`config.mk`:
```
export PLATFORM = ihp-sg13g2
export DESIGN_NAME = seg_display_mux
export DESIGN_NICKNAME = d
export VERILOG_FILES = /design/src/rtl/seg_display_mux.sv
export SDC_FILE = /design/constraint.sdc
export NUM_CORES = 1
export LEC_CHECK = 0
export ABC_AREA = 1
export ABC_CLOCK_PERIOD_IN_PS = 1500
export BUFFER_PORTS_ARGS = -buffer_cell sg13g2_buf_2
export CELL_PAD_IN_SITES_DETAIL_PLACEMENT = 0
export CELL_PAD_IN_SITES_GLOBAL_PLACEMENT = 2
export CORE_ASPECT_RATIO = 1.1
export CORE_MARGIN = 25
export CORE_UTILIZATION = 37
export CTS_CLUSTER_SIZE = 5
export DETAILED_ROUTE_END_ITERATION = 16
export PLACE_DENSITY_LB_ADDON = 0.1
export SYNTH_ARGS = -nofsm -noshare
export SYNTH_HDL_FRONTEND = slang
export SYNTH_SLANG_ARGS = --single-unit
export TNS_END_PERCENT = 100
```
`constraint.sdc`:
```
create_clock -name clk -period 1.5 [get_ports clk]
set_input_delay 0.15 -clock clk [delete_from_list [all_inputs] [get_ports clk]]
set_output_delay 0.15 -clock clk [all_outputs]
set_load 0.005 [all_outputs]
```
`src/rtl/seg_display_mux.sv`:
```
// ============================================================================
// Module   : seg_display_mux
// Brief    : 4-digit active-low 7-segment driver for the CORDIC result/status.
// Revision : 1.0  initial release
// ============================================================================
`default_nettype none

module seg_display_mux #(
    parameter int REFRESH_DIV = 100000,
    parameter int CNT_W       = 17
) (
    input  logic        clk,
    input  logic        rst,
    input  logic [15:0] data_in,
    input  logic        load,
    input  logic        err_in,
    input  logic        busy,
    output logic [3:0]  anodeOutput,
    output logic [7:0]  cathodeOutput,
    output logic [1:0]  disp_state
);

    localparam logic [1:0] ST_BLANK = 2'b00;
    localparam logic [1:0] ST_BUSY  = 2'b01;
    localparam logic [1:0] ST_SHOW  = 2'b10;
    localparam logic [1:0] ST_ERROR = 2'b11;

    localparam logic [CNT_W-1:0] CNT_MAX = CNT_W'(REFRESH_DIV - 1);

    localparam logic [7:0] SEG_OFF  = 8'hFF;
    localparam logic [7:0] SEG_DASH = 8'hBF;
    localparam logic [7:0] SEG_E    = 8'h86;
    localparam logic [7:0] SEG_R    = 8'hAF;

    logic [1:0]       state_q, state_d;
    logic [CNT_W-1:0] cnt_q;
    logic [1:0]       idx_q;
    logic [15:0]      val_q;
    logic [3:0]       anode_q, anode_d;
    logic [7:0]       cathode_q, cathode_d;
    logic [3:0]       nibble;

    function automatic logic [7:0] hex_seg(input logic [3:0] n);
        logic [7:0] s;
        case (n)
            4'h0: s = 8'hC0;
            4'h1: s = 8'hF9;
            4'h2: s = 8'hA4;
            4'h3: s = 8'hB0;
            4'h4: s = 8'h99;
            4'h5: s = 8'h92;
            4'h6: s = 8'h82;
            4'h7: s = 8'hF8;
            4'h8: s = 8'h80;
            4'h9: s = 8'h90;
            4'hA: s = 8'h88;
            4'hB: s = 8'h83;
            4'hC: s = 8'hC6;
            4'hD: s = 8'hA1;
            4'hE: s = 8'h86;
            default: s = 8'h8E;
        endcase
        return s;
    endfunction

    // State register
    always_ff @(posedge clk) begin
        if (rst) begin
            state_q <= ST_BLANK;
        end else begin
            state_q <= state_d;
        end
    end

    // Next-state: load beats busy; dropping busy never returns to BLANK
    always_comb begin
        state_d = state_q;
        if (load && !err_in) begin
            state_d = ST_SHOW;
        end else if (load && err_in) begin
            state_d = ST_ERROR;
        end else if (busy) begin
            state_d = ST_BUSY;
        end
    end

    // Refresh counter, digit index and latched value
    always_ff @(posedge clk) begin
        if (rst) begin
            cnt_q <= '0;
            idx_q <= 2'd0;
            val_q <= 16'h0000;
        end else begin
            if (cnt_q == CNT_MAX) begin
                cnt_q <= '0;
                idx_q <= idx_q + 2'd1;
            end else begin
                cnt_q <= cnt_q + 1'b1;
            end
            if (load && !err_in) begin
                val_q <= data_in;
            end
        end
    end

    assign nibble = val_q[idx_q*4 +: 4];

    // Output decode from current state, index and value
    always_comb begin
        anode_d   = ~(4'b0001 << idx_q);
        cathode_d = SEG_OFF;
        case (state_q)
            ST_SHOW:  cathode_d = hex_seg(nibble);
            ST_BUSY:  cathode_d = SEG_DASH;
            ST_ERROR: begin
                case (idx_q)
                    2'd3:        cathode_d = SEG_E;
                    2'd2, 2'd1:  cathode_d = SEG_R;
                    default:     cathode_d = SEG_OFF;
                endcase
            end
            default: begin
                anode_d   = 4'b1111;
                cathode_d = SEG_OFF;
            end
        endcase
    end

    // Output register: one cycle behind state/index/value
    always_ff @(posedge clk) begin
        if (rst) begin
            anode_q   <= 4'b1111;
            cathode_q <= SEG_OFF;
        end else begin
            anode_q   <= anode_d;
            cathode_q <= cathode_d;
        end
    end

    assign anodeOutput   = anode_q;
    assign cathodeOutput = cathode_q;
    assign disp_state    = state_q;

endmodule

`default_nettype wire
```
### Yosys cells after proc, flatten, opt, wreduce, memory -nomap -nowiden

Memory sizes are Yosys's and may differ from the RTL's.
Cells that the tools add are included.

| storage, ports and cells | value |
|---|---|
| bits of input ports | 21 |
| register bits after elaboration | 49 |
| logic and storage cells | 36 |
| output and inout port bits | 14 |
| memory bits (read-only) | 112 |
| memories | 1 |

| operators by class | value |
|---|---|
| bitwise logic cells | 2 |
| shift-type cells | 2 |
| reduce and logical (&&, ||, !) cells | 10 |
| muxes and demuxes | 5 |
| add/sub/neg operators | 2 |
| eq/ne operators | 7 |

Memory list:

| name | depth | width | rd ports | clocked after Yosys merged registers in | wr ports | RTL line | text |
|---|---|---|---|---|---|---|---|
| (no name shown) | 16 | 7 | 1 | 0 | 0 | 45 | `case (n)` |

Operators by type and width:

| operator | number |
|---|---|
| 8-bit case mux with 3 select lines | 1 |
| 17-bit by 1-bit adder with 17-bit output (second input constant) | 1 |
| 17-bit equality test (second input constant) | 1 |
| 16-bit by 5-bit indexed part select with 4-bit output | 1 |
| 7-bit case mux with 2 select lines | 1 |
| 2-bit equality test (second input constant) | 4 |
| 2-bit OR reduction | 4 |
| 2-bit 2-to-1 mux | 3 |
| 2-bit by 1-bit equality test with 1-bit output (second input constant) | 2 |
| 4-bit NOT | 1 |
| 1-bit by 2-bit << shifter with 4-bit output (first input constant) | 1 |
| 3-bit nonzero test | 1 |
| 3-bit OR reduction | 1 |
| 2-bit by 1-bit adder with 2-bit output (second input constant) | 1 |
| 1-bit logical AND | 2 |
| 2-bit nonzero test | 1 |
| 1-bit logical NOT | 1 |
| 1-bit NOT | 1 |

### Logic depth before layout (Yosys ltp)

Gate-level depths: netlist of the first run.

| logic depth | value |
|---|---|
| depth in word-level cells | 4 |
| depth in mapped cells | 13 |
| depth with buffers taken out | 13 |

### Worst setup path after synthesis of the first run

Ideal clock, no wire load.

| path | value |
|---|---|
| path type | register to register |
| from | register cnt_q[2] |
| to | register cnt_q[16] |
| setup time | 119 ps |
| required time | 1381 ps |
| clock period less this slack | 1325 ps |
| stages on the path, launching flop included | 10 |
| slack | 175 ps |
| arrival time | 1206 ps |
| cell sequence | dfrbpq_1 -> inv_8 -> nor3_2 -> nand4_1 -> nor3_2 -> nand4_1 -> nor3_2 -> nand2_2 -> nand2b_2 -> nor2b_2 |

| between the ends | value |
|---|---|
| longest elaborated chain between the ends | 2 |
| elaborated cells on any way between the ends | 3 |
| classes of those cells | add/sub (1); eq/ne (1); reduce/logical (1) |

RTL lines:

| element | RTL line | text |
|---|---|---|
| from (decl) | 36 | `logic [CNT_W-1:0] cnt_q;` |
| from (signal assigned) | 98 | `cnt_q <= cnt_q + 1'b1;` |
| parallel branches: the longest is 2 deep, another holds 17-bit by 1-bit adder with 17-bit output | n/a |  |

Several ways; the timed one is not identified.
A chain may end at the register's enable or synchronous reset.

### Worst setup path after layout of the first run

| path | value |
|---|---|
| from | register idx_q[0] |
| to | register cathode_q[3], in the netlist cathodeOutput[3] |

| between the ends | value |
|---|---|
| longest elaborated chain between the ends | 4 |
| elaborated cells on any way between the ends | 8 |
| classes of those cells | eq/ne (3); shift (1); mux (2); reduce/logical (1); memory (1) |

RTL lines:

| element | RTL line | text |
|---|---|---|
| from (decl) | 37 | `logic [1:0] idx_q;` |
| from (signal assigned) | 96 | `idx_q <= idx_q + 2'd1;` |
| parallel branches: the longest is 3 deep, another holds memory 16 x 7 bit | n/a |  |
| 8-bit case mux with 3 select lines (*) | 112 | `case (state_q)` |
| to (signal assigned) | 136 | `cathode_q <= cathode_d;` |
| to (decl) | 40 | `logic [7:0] cathode_q, cathode_d;` |

Mark *: on every way between the ends.

==> results of run 1 <==
## what timing repair did
item / in CTS / in global routing
hold endpoints to repair: 0 / 0
endpoints found under the setup margin: 0 / 7
gates resized for setup: 0 / 1
## cell type report
cell class	instances	area, µm²	area share (%)
Sequential cell	48	2351	47.08
Tie cell	49	355.6	7.120
Inverter	49	279.4	5.594
Clock buffer	9	130.6	2.615
Multi-Input combinational cell	163	1439	28.80
Timing Repair Buffer	50	439.1	8.790
## cells in the mapped netlist (2+ instances only)
cell / count
inv_1: 48
nor3_2: 3
buf_1: 7
nand4_1: 3
nor2_1: 34
dfrbpq_1: 48
nand2_2: 2
nand2_1: 23
a22oi_1: 5
o21ai_1: 29
nand3_1: 10
nor2b_1: 5
nor3_1: 18
a21oi_1: 24
nand2b_1: 2
## metal layers
layer   up-vias  GRT usage, %  part of all wire [%]
Metal1     1063             -                     -
Metal2      756         10.03                    52
Metal3       10         7.055                    48
Metal4        0             0                  0.54
Metal5        -             0                     0
## final timing paths
check,startpoint,endpoint,slack [ps]
setup / recovery,idx_q[0]$_SDFFE_PP0P_,cathodeOutput[3]$_SDFF_PP1_,160
hold / removal,data_in[1],val_q[1]$_SDFFE_PP0P_,80
setup reg to reg,idx_q[0]$_SDFFE_PP0P_,cathodeOutput[3]$_SDFF_PP1_,160
hold reg to reg,cnt_q[0]$_SDFF_PP0_,cnt_q[0]$_SDFF_PP0_,280
## tightest hold or removal path, stage by stage
cell and delay [ps]:
buf_2 60, inv_1 30, a21oi_1 50
## power groups by stage
stage | Sequential (mW) | Clock (mW) | Combinational (mW)
2_1_floorplan | 1.78 | 0 | 0.0865
3_3_place_gp | 1.78 | 0 | 0.143
3_5_place_dp | 1.78 | 0 | 0.142
4_1_cts | 1.76 | 0.518 | 0.143
5_1_grt | 1.76 | 0.559 | 0.164
6_report | 1.76 | 0.488 | 0.143
## state kept, by name, summed over array words and instances, names as in the netlist
name,flops
cnt_q,17
val_q,16
cathodeOutput,7
idx_q,2
disp_state,2
anodeOutput,4
## cell families after synthesis
logic type / synth area share (%)
simple gates: 21.16
compound gates: 13.63
buf+inv: 8.007
flops: 57.02
other cells: 0.1760
==> flow_summary.toml, run 1 <==
[sta]
final.min_clock_period_ps = 1340
max-slew-margin-rel_pct = 87.64
clock-skew-final_ps = 3.524
setup_violations = 0
fanout_violations = 0
tns_ps = 0
rsz0062_at_grt = "false"
whs_ps = 80.53
final-hold-violation-count = 0
worstMarginPinSlew_ps = 310.0
slew_viol_final = 0
setup_ws_ps = 160.3
fmax_ghz = 0.7465
post-route-period-util_pct = 89.31

[final_layout]
final_layout_size_suffix_gt1_share_pct = 14.13
syn2layout_area_growth_pct = 21.12
fin_cells = 368
fill_cells = 677
antennaDiodeCount = 0
mostFrequentLayoutCells = "49 x tiehi, 48 x inv_1, 48 x dfrbpq_1, 34 x nor2_1, 33 x buf_2"
nNetsFinal = 391
fin_area_mm2 = 0.004995
layout_commonest_cell = "tiehi"
fin_util_pct = 47.27

[detailed_routing]
wl_metal3_um = 3363
wl_per_cell_um = 19.15
drc = 0
wl_metal2_um = 3647
dr.pass1.iters = 4
drt-initial-drc-count = 66
num_vias = 1829
finalWirelength_um = 7048
ant_nets = 0
vias_per_cell = 4.970
wl_metal4_um = 38

[synthesis]
yosysSeqAreaShare_pct = 57.02
synth_top_area_cell = "dfrbpq_1"
synth.avg_cell_area_um2 = 15.39
synth_cell_types = 22
yosys.area.top_type_share_pct = 57.02
yosys_register_bits = 48
synthFlopType = "dfrbpq_1"
synth_area_mm2 = 0.004124
yosys-top-cells-area = "dfrbpq_1 57%, o21ai_1 6.4%, inv_1 6.3%, nor2_1 6.0%, a21oi_1 5.3%"
yosys_warnings = 1
syn_inst = 268

[clock_network]
hold_buffers = 0
cts_buffers = 9
clock_sinks = 48
root_buffer = "buf_4"
clockBufferDepth = 2
cts_tree = "done"
h-tree-depth = 3
path_clk_slew_ps = 50
cts_setup_buffers = 0
insertion_delay_ps = 230

[critical_path]
cp_cell_sequence = "inv_1 -> nor2_1 -> a22oi_1 -> nor2b_1 -> inv_1 -> nor2_1 -> inv_1 -> nand2_1 -> o21ai_1 -> a21oi_1 -> nand2b_1"
reg2reg_depth = 11
crit_buf_inv = 3
cp_max_fo = 6
crit_path_frequent_cell = "inv_1"
cp_top_family = "simple AND/OR/NAND/NOR gates"
start_kind = "flip-flop"
slowest_delay_ps = 210
cp.required_ps = 1610
crit_type = "flip-flop to flip-flop"
cp_data_arrival_time_ps = 1450
cpMaxStageDelayCell = "dfrbpq_1"
crit_path_end_kind = "flip-flop"
cp.depth = 11

[min_path]
holdPathStages = 3
hold_class = "input pin to flip-flop"

[power]
power.net_switching_mw = 0.3718
combPwrFrac_pct = 6.0
internal_power_mw = 2.021
ir_worst_vdd_mv = 3.723
power_mw = 2.393
p_leak_nw = 356.7
pwr-share-seq_pct = 73.6
swShare_pct = 15.54
clock_power_share_pct = 20.4
power_density_mw_per_mm2 = 479.1

[floorplan]
fp.dieH_um = 160.7
fp.dieW_um = 150.7
dieArea_mm2 = 0.02422
core-area_mm2 = 0.01057
ioPinCount = 35
start_util_pct = 39.03
rows = 28
tapCellCount = 0

[place]
place_ws_ps = 148.8
dp.cells = 359
port_buffers = 33
place.gp.congestion = 0.4634
place_hpwl_um = 5661
placed_cell_area_mm2 = 0.004861

[global_routing]
antenna_found_initial = 0
grt_max_degree = 9
grt_pass1_wl_um = 11290
overflow = 0
grt_pass1_vias = 1998
grt_util_all_layers_pct = 4.203

[status]
status = "finished, final reports clean"

[flow_run]
drv_cap = 0
No activity file was read; power rests on OpenSTA's default activity.
==> run 2: changes to the inputs <==
--- a/config.mk
+++ b/config.mk
@@ -16,6 +16,7 @@
 export CTS_CLUSTER_SIZE = 5
 export DETAILED_ROUTE_END_ITERATION = 16
 export PLACE_DENSITY_LB_ADDON = 0.1
+export RECOVER_POWER = 25
 export SYNTH_ARGS = -nofsm -noshare
 export SYNTH_HDL_FRONTEND = slang
 export SYNTH_SLANG_ARGS = --single-unit
==> flow_summary.toml, run 2 (synthesis results as in run 1) <==
[final_layout]
syn2layout_area_growth_pct = 20.19
antennaDiodeCount = 0
fill_cells = 687
mostFrequentLayoutCells = "49 x tiehi, 48 x inv_1, 48 x dfrbpq_1, 34 x nor2_1"
seqCellArea_mm2 = 0.002351
multiInputGateArea_mm2 = 0.001439
final_layout_size_suffix_gt1_share_pct = 10.60
nNetsFinal = 391
layout_commonest_cell = "tiehi"
largest_register_ffs = 17
fin_util_pct = 46.91
largest-register = "cnt_q"

[critical_path]
cp_max_fo = 6
crit_type = "flip-flop to flip-flop"
cpMaxStageDelayCell = "dfrbpq_1"
crit_buf_inv = 3
cp_data_arrival_time_ps = 1450
start_kind = "flip-flop"
crit_path_frequent_cell = "inv_1"
slowest_delay_ps = 210
cp.required_ps = 1610
rrSetupSlack_ps = 160
cp_cell_sequence = "inv_1 -> nor2_1 -> a22oi_1 -> nor2b_1 -> inv_1 -> nor2_1 -> inv_1 -> nand2_1 -> o21ai_1 -> a21oi_1 -> nand2b_1"
cp.depth = 11
timing.rr.start = "idx_q[0]$_SDFFE_PP0P_"
reg2reg_to = "cathodeOutput[3]$_SDFF_PP1_"
reg2reg_depth = 11
crit_path_end_kind = "flip-flop"
cp_top_family = "simple AND/OR/NAND/NOR gates"

[place]
place.gp.congestion = 0.4634
port_buffers = 33
place_hpwl_um = 5661

[floorplan]
core-area_mm2 = 0.01057
start_util_pct = 39.03
dieArea_mm2 = 0.02422
fp.dieH_um = 160.7
tapCellCount = 0
fp.dieW_um = 150.7
rows = 28
ioPinCount = 35

[detailed_routing]
finalWirelength_um = 7038
vias_per_cell = 4.962
dr.pass1.iters = 4
num_vias = 1826
ant_nets = 0
wl_per_cell_um = 19.13
drt-initial-drc-count = 62
drc = 0

[clock_network]
clock_sinks = 48
cts_setup_buffers = 0
cts_tree = "done"
insertion_delay_ps = 230
h-tree-depth = 3
hold_buffers = 0
root_buffer = "buf_4"
cts_buffers = 9
cts_resized = 0
clockBufferDepth = 2
path_clk_slew_ps = 50

[power]
power.net_switching_mw = 0.3703
clock_power_share_pct = 20.4
power_density_mw_per_mm2 = 481.5
internal_power_mw = 2.016
p_leak_nw = 356.6
ir_worst_vdd_mv = 5.587
swShare_pct = 15.51
pwr-share-seq_pct = 73.8
combPwrFrac_pct = 5.8

[status]
status = "finished, final reports clean"

[global_routing]
grt_pass1_vias = 1998
grt_util_all_layers_pct = 4.203
grt_pass1_wl_um = 11290
antenna_found_initial = 0
overflow = 0
grt_max_degree = 9

[min_path]
holdPathEnd = "val_q[1]$_SDFFE_PP0P_"
hold_class = "input pin to flip-flop"
min-delay-start = "data_in[1]"
holdPathStages = 3

[sta]
rsz0062_at_grt = "false"
max-slew-margin-rel_pct = 89.56
fmax_ghz = 0.7447
final.min_clock_period_ps = 1343
slew_viol_final = 0
tns_ps = 0
post-route-period-util_pct = 89.53
worstMarginPinSlew_ps = 261.7
fanout_violations = 0
final-hold-violation-count = 0
clock-skew-final_ps = 3.545
setup_violations = 0

[flow_run]
drv_cap = 0
==> run 2: cell count changes in the layout (fill, tap and decap cells not counted) <==
cell and delta:
buf_1 +13, buf_2 -12, buf_8 -1
==> run 2: worst max-delay path by stage <==
stage	startpoint	end	slack (ps)
6_report	idx_q[0]$_SDFFE_PP0P_	cathodeOutput[3]$_SDFF_PP1_	160
5_1_grt	cnt_q[2]$_SDFF_PP0_	cnt_q[12]$_SDFF_PP0_	20
4_1_cts	cnt_q[2]$_SDFF_PP0_	cnt_q[7]$_SDFF_PP0_	140
3_5_place_dp	cnt_q[2]$_SDFF_PP0_	cnt_q[7]$_SDFF_PP0_	150
3_3_place_gp	idx_q[1]$_SDFFE_PP0P_	cathodeOutput[3]$_SDFF_PP1_	160
2_1_floorplan	cnt_q[2]$_SDFF_PP0_	cnt_q[16]$_SDFF_PP0_	180
==> run 2: through the flow <==
step | instance area (µm²) | cells | power [mW] | hold WS (ps) | setup slack [ps]
6_report | 4957 | 368 | 2.387 | 80.69 | 157.1
5_1_grt | 4957 | 368 | 2.481 | 53.72 | 16.60
4_1_cts | 4991 | 368 | 2.423 | 68.09 | 135.3
3_5_place_dp | 4861 | 359 | 1.927 | 271.1 | 148.8
3_3_place_gp | 4861 | 359 | 1.927 | 270.6 | 157.1
2_1_floorplan | 4473 | 316 | 1.866 | 202.7 | 175.0
==> run 2: worst register-to-register path, stage by stage (launching register included) <==
cell      delay (ps)
dfrbpq_1         210
inv_1             70
nor2_1           190
a22oi_1           90
nor2b_1          100
inv_1            100
nor2_1            90
inv_1             50
nand2_1           70
o21ai_1          100
a21oi_1           70
nand2b_1          80
==> run 2: final cells by class <==
class                   instances  area share (%)
flip-flops and latches         48           47.44
multi-input cells             163           29.03
repair buffers                 50           8.089
tie cells                      49           7.174
inverters                      49           5.637
clock buffers                   9           2.635
==> run 2: power groups by stage <==
stage / Clock, mW / Combinational, mW / Sequential, mW
final: 0.487 / 0.138 / 1.76
after global routing: 0.559 / 0.159 / 1.76
after CTS: 0.518 / 0.143 / 1.76
after detailed placement: 0 / 0.142 / 1.78
after global placement: 0 / 0.143 / 1.78
after floorplan: 0 / 0.0865 / 1.78
==> run 2: metal layers <==
metal	routed length (µm)	global-route usage (%)	up-vias	share of wire [%]
Metal1	-	-	1063	-
Metal2	3657	10.03	755	52
Metal3	3357	7.055	8	48
Metal4	23	0	0	0.33
Metal5	0	0	-	0
==> run 3: changes to the inputs <==
--- a/config.mk
+++ b/config.mk
@@ -15,7 +15,7 @@
 export CORE_UTILIZATION = 37
 export CTS_CLUSTER_SIZE = 5
 export DETAILED_ROUTE_END_ITERATION = 16
-export PLACE_DENSITY_LB_ADDON = 0.1
+export PLACE_DENSITY = 0.79
 export RECOVER_POWER = 25
 export SYNTH_ARGS = -nofsm -noshare
 export SYNTH_HDL_FRONTEND = slang
==> flow_summary.toml, run 3 (synthesis results as in run 1) <==
[clock_network]
h-tree-depth = 3
insertion_delay_ps = 230
clock_sinks = 48
cts_tree = "done"
path_clk_slew_ps = 50
cts_buffers = 9
root_buffer = "buf_4"
clockBufferDepth = 2

[power]
ir_worst_vdd_mv = 4.338
power_mw = 2.396
power_density_mw_per_mm2 = 481.5
p_leak_nw = 363.9

[status]
status = "finished, final reports clean"

[sta]
final-hold-violation-count = 0
setup_violations = 0
clock-skew-final_ps = 6.592
max-slew-margin-rel_pct = 88.40
slew_viol_final = 0
post-route-period-util_pct = 89.26
rsz0062_at_grt = "true"
fmax_ghz = 0.7469
worstMarginPinSlew_ps = 290.8
fanout_violations = 0
final.min_clock_period_ps = 1339

[critical_path]
cp_max_fo = 4
reg2reg_depth = 9
slowest_delay_ps = 190
crit_path_end_kind = "flip-flop"
timing.rr.start = "cnt_q[1]$_SDFF_PP0_"
cp.required_ps = 1620
cp_cell_sequence = "nand2_2 -> nor3_2 -> nand4_1 -> nor3_2 -> nand4_1 -> nor3_2 -> nand2_2 -> nand2b_2 -> nor2b_2"
crit_type = "flip-flop to flip-flop"
cpMaxStageDelayCell = "dfrbpq_2"
reg2reg_to = "cnt_q[16]$_SDFF_PP0_"
crit_path_frequent_cell = "nor3_2"
start_kind = "flip-flop"
cp_data_arrival_time_ps = 1460
rrSetupSlack_ps = 160

[detailed_routing]
drc = 0
ant_nets = 0
dr.pass1.iters = 5
drt-initial-drc-count = 72
wl_per_cell_um = 19.10
finalWirelength_um = 7049
num_vias = 1854
vias_per_cell = 5.024

[floorplan]
ioPinCount = 35
rows = 28
core-area_mm2 = 0.01057
fp.dieH_um = 160.7
dieArea_mm2 = 0.02422
tapCellCount = 0
start_util_pct = 39.03
fp.dieW_um = 150.7

[final_layout]
antennaDiodeCount = 0
fin_util_pct = 47.10
syn2layout_area_growth_pct = 20.68
layout_commonest_cell = "tiehi"
mostFrequentLayoutCells = "49 x tiehi, 48 x inv_1, 45 x dfrbpq_1, 33 x nor2_1, 29 x o21ai_1"
largest-register = "cnt_q"
nNetsFinal = 392
fin_area_mm2 = 0.004977
fin_cells = 369
largest_register_ffs = 17
final_layout_size_suffix_gt1_share_pct = 12.47

[min_path]
holdPathEnd = "val_q[1]$_SDFFE_PP0P_"
min-delay-start = "data_in[1]"
holdPathStages = 3
hold_class = "input pin to flip-flop"

[place]
placed_cell_area_mm2 = 0.004844
place_hpwl_um = 5573
port_buffers = 33
place.gp.congestion = 0.4548
dp.cells = 358

[global_routing]
grt_max_degree = 9
overflow = 0
grt_pass1_vias = 1910
grt_util_all_layers_pct = 4.261
grt_pass1_wl_um = 11320
antenna_found_initial = 0

[flow_run]
drv_cap = 0
==> run 3: how the worst max path moves through the flow <==
stage                           from                           to  cells after the start
6_report         cnt_q[1]$_SDFF_PP0_         cnt_q[16]$_SDFF_PP0_                      9
5_1_grt          cnt_q[1]$_SDFF_PP0_         cnt_q[16]$_SDFF_PP0_                      9
4_1_cts          cnt_q[2]$_SDFF_PP0_         cnt_q[16]$_SDFF_PP0_                      9
3_5_place_dp     cnt_q[2]$_SDFF_PP0_         cnt_q[16]$_SDFF_PP0_                      9
3_3_place_gp   idx_q[1]$_SDFFE_PP0P_  cathodeOutput[3]$_SDFF_PP1_                     10
2_1_floorplan    cnt_q[2]$_SDFF_PP0_         cnt_q[16]$_SDFF_PP0_                      9
==> run 3: timing repair <==
item | 4_1_cts | 5_1_grt
setup buffers | 0 | 2
hold buffers | 0 | 0
endpoints found under the setup margin | 0 | 4
resized for setup | 0 | 4
==> run 3: area by class of cell <==
cell class	count	area, µm²
fill	658	5590
multi-input combinational	163	1439
timing repair buffer	51	415.5
clock buffer	9	130.6
inverter	49	279.4
tie	49	355.6
sequential	48	2357
==> run 3: critical path, delay by kind of cell, from the launching register on <==
family        cells  cell delay [ps]
simple gates      9             1040
flops             1              190
==> run 3: where the power goes <==
part	switching [mW]	internal, mW	total [mW]
sequential	0.0169	1.75	1.76
clock	0.272	0.221	0.493
combinational	0.0873	0.0515	0.139
total	0.377	2.02	2.40
==> run 3: per-layer routing <==
metal	wire length, µm	vias to the layer above	GRT usage (%)
Metal1	-	1063	-
Metal3	3366	26	7.070
Metal4	183	0	0
Metal5	0	-	0
Metal2	3499	765	10.27
==> run 3: through the flow <==
step	hold WS, ps	worst slack [ps]	setup TNS (ps)
floorplan	202.7	175.0	0
global placement	273.9	165.6	0
CTS	62.07	116.4	0
detailed placement	270.8	168.4	0
global route	55.23	-23.80	-27.79
finish	76.59	161.1	0
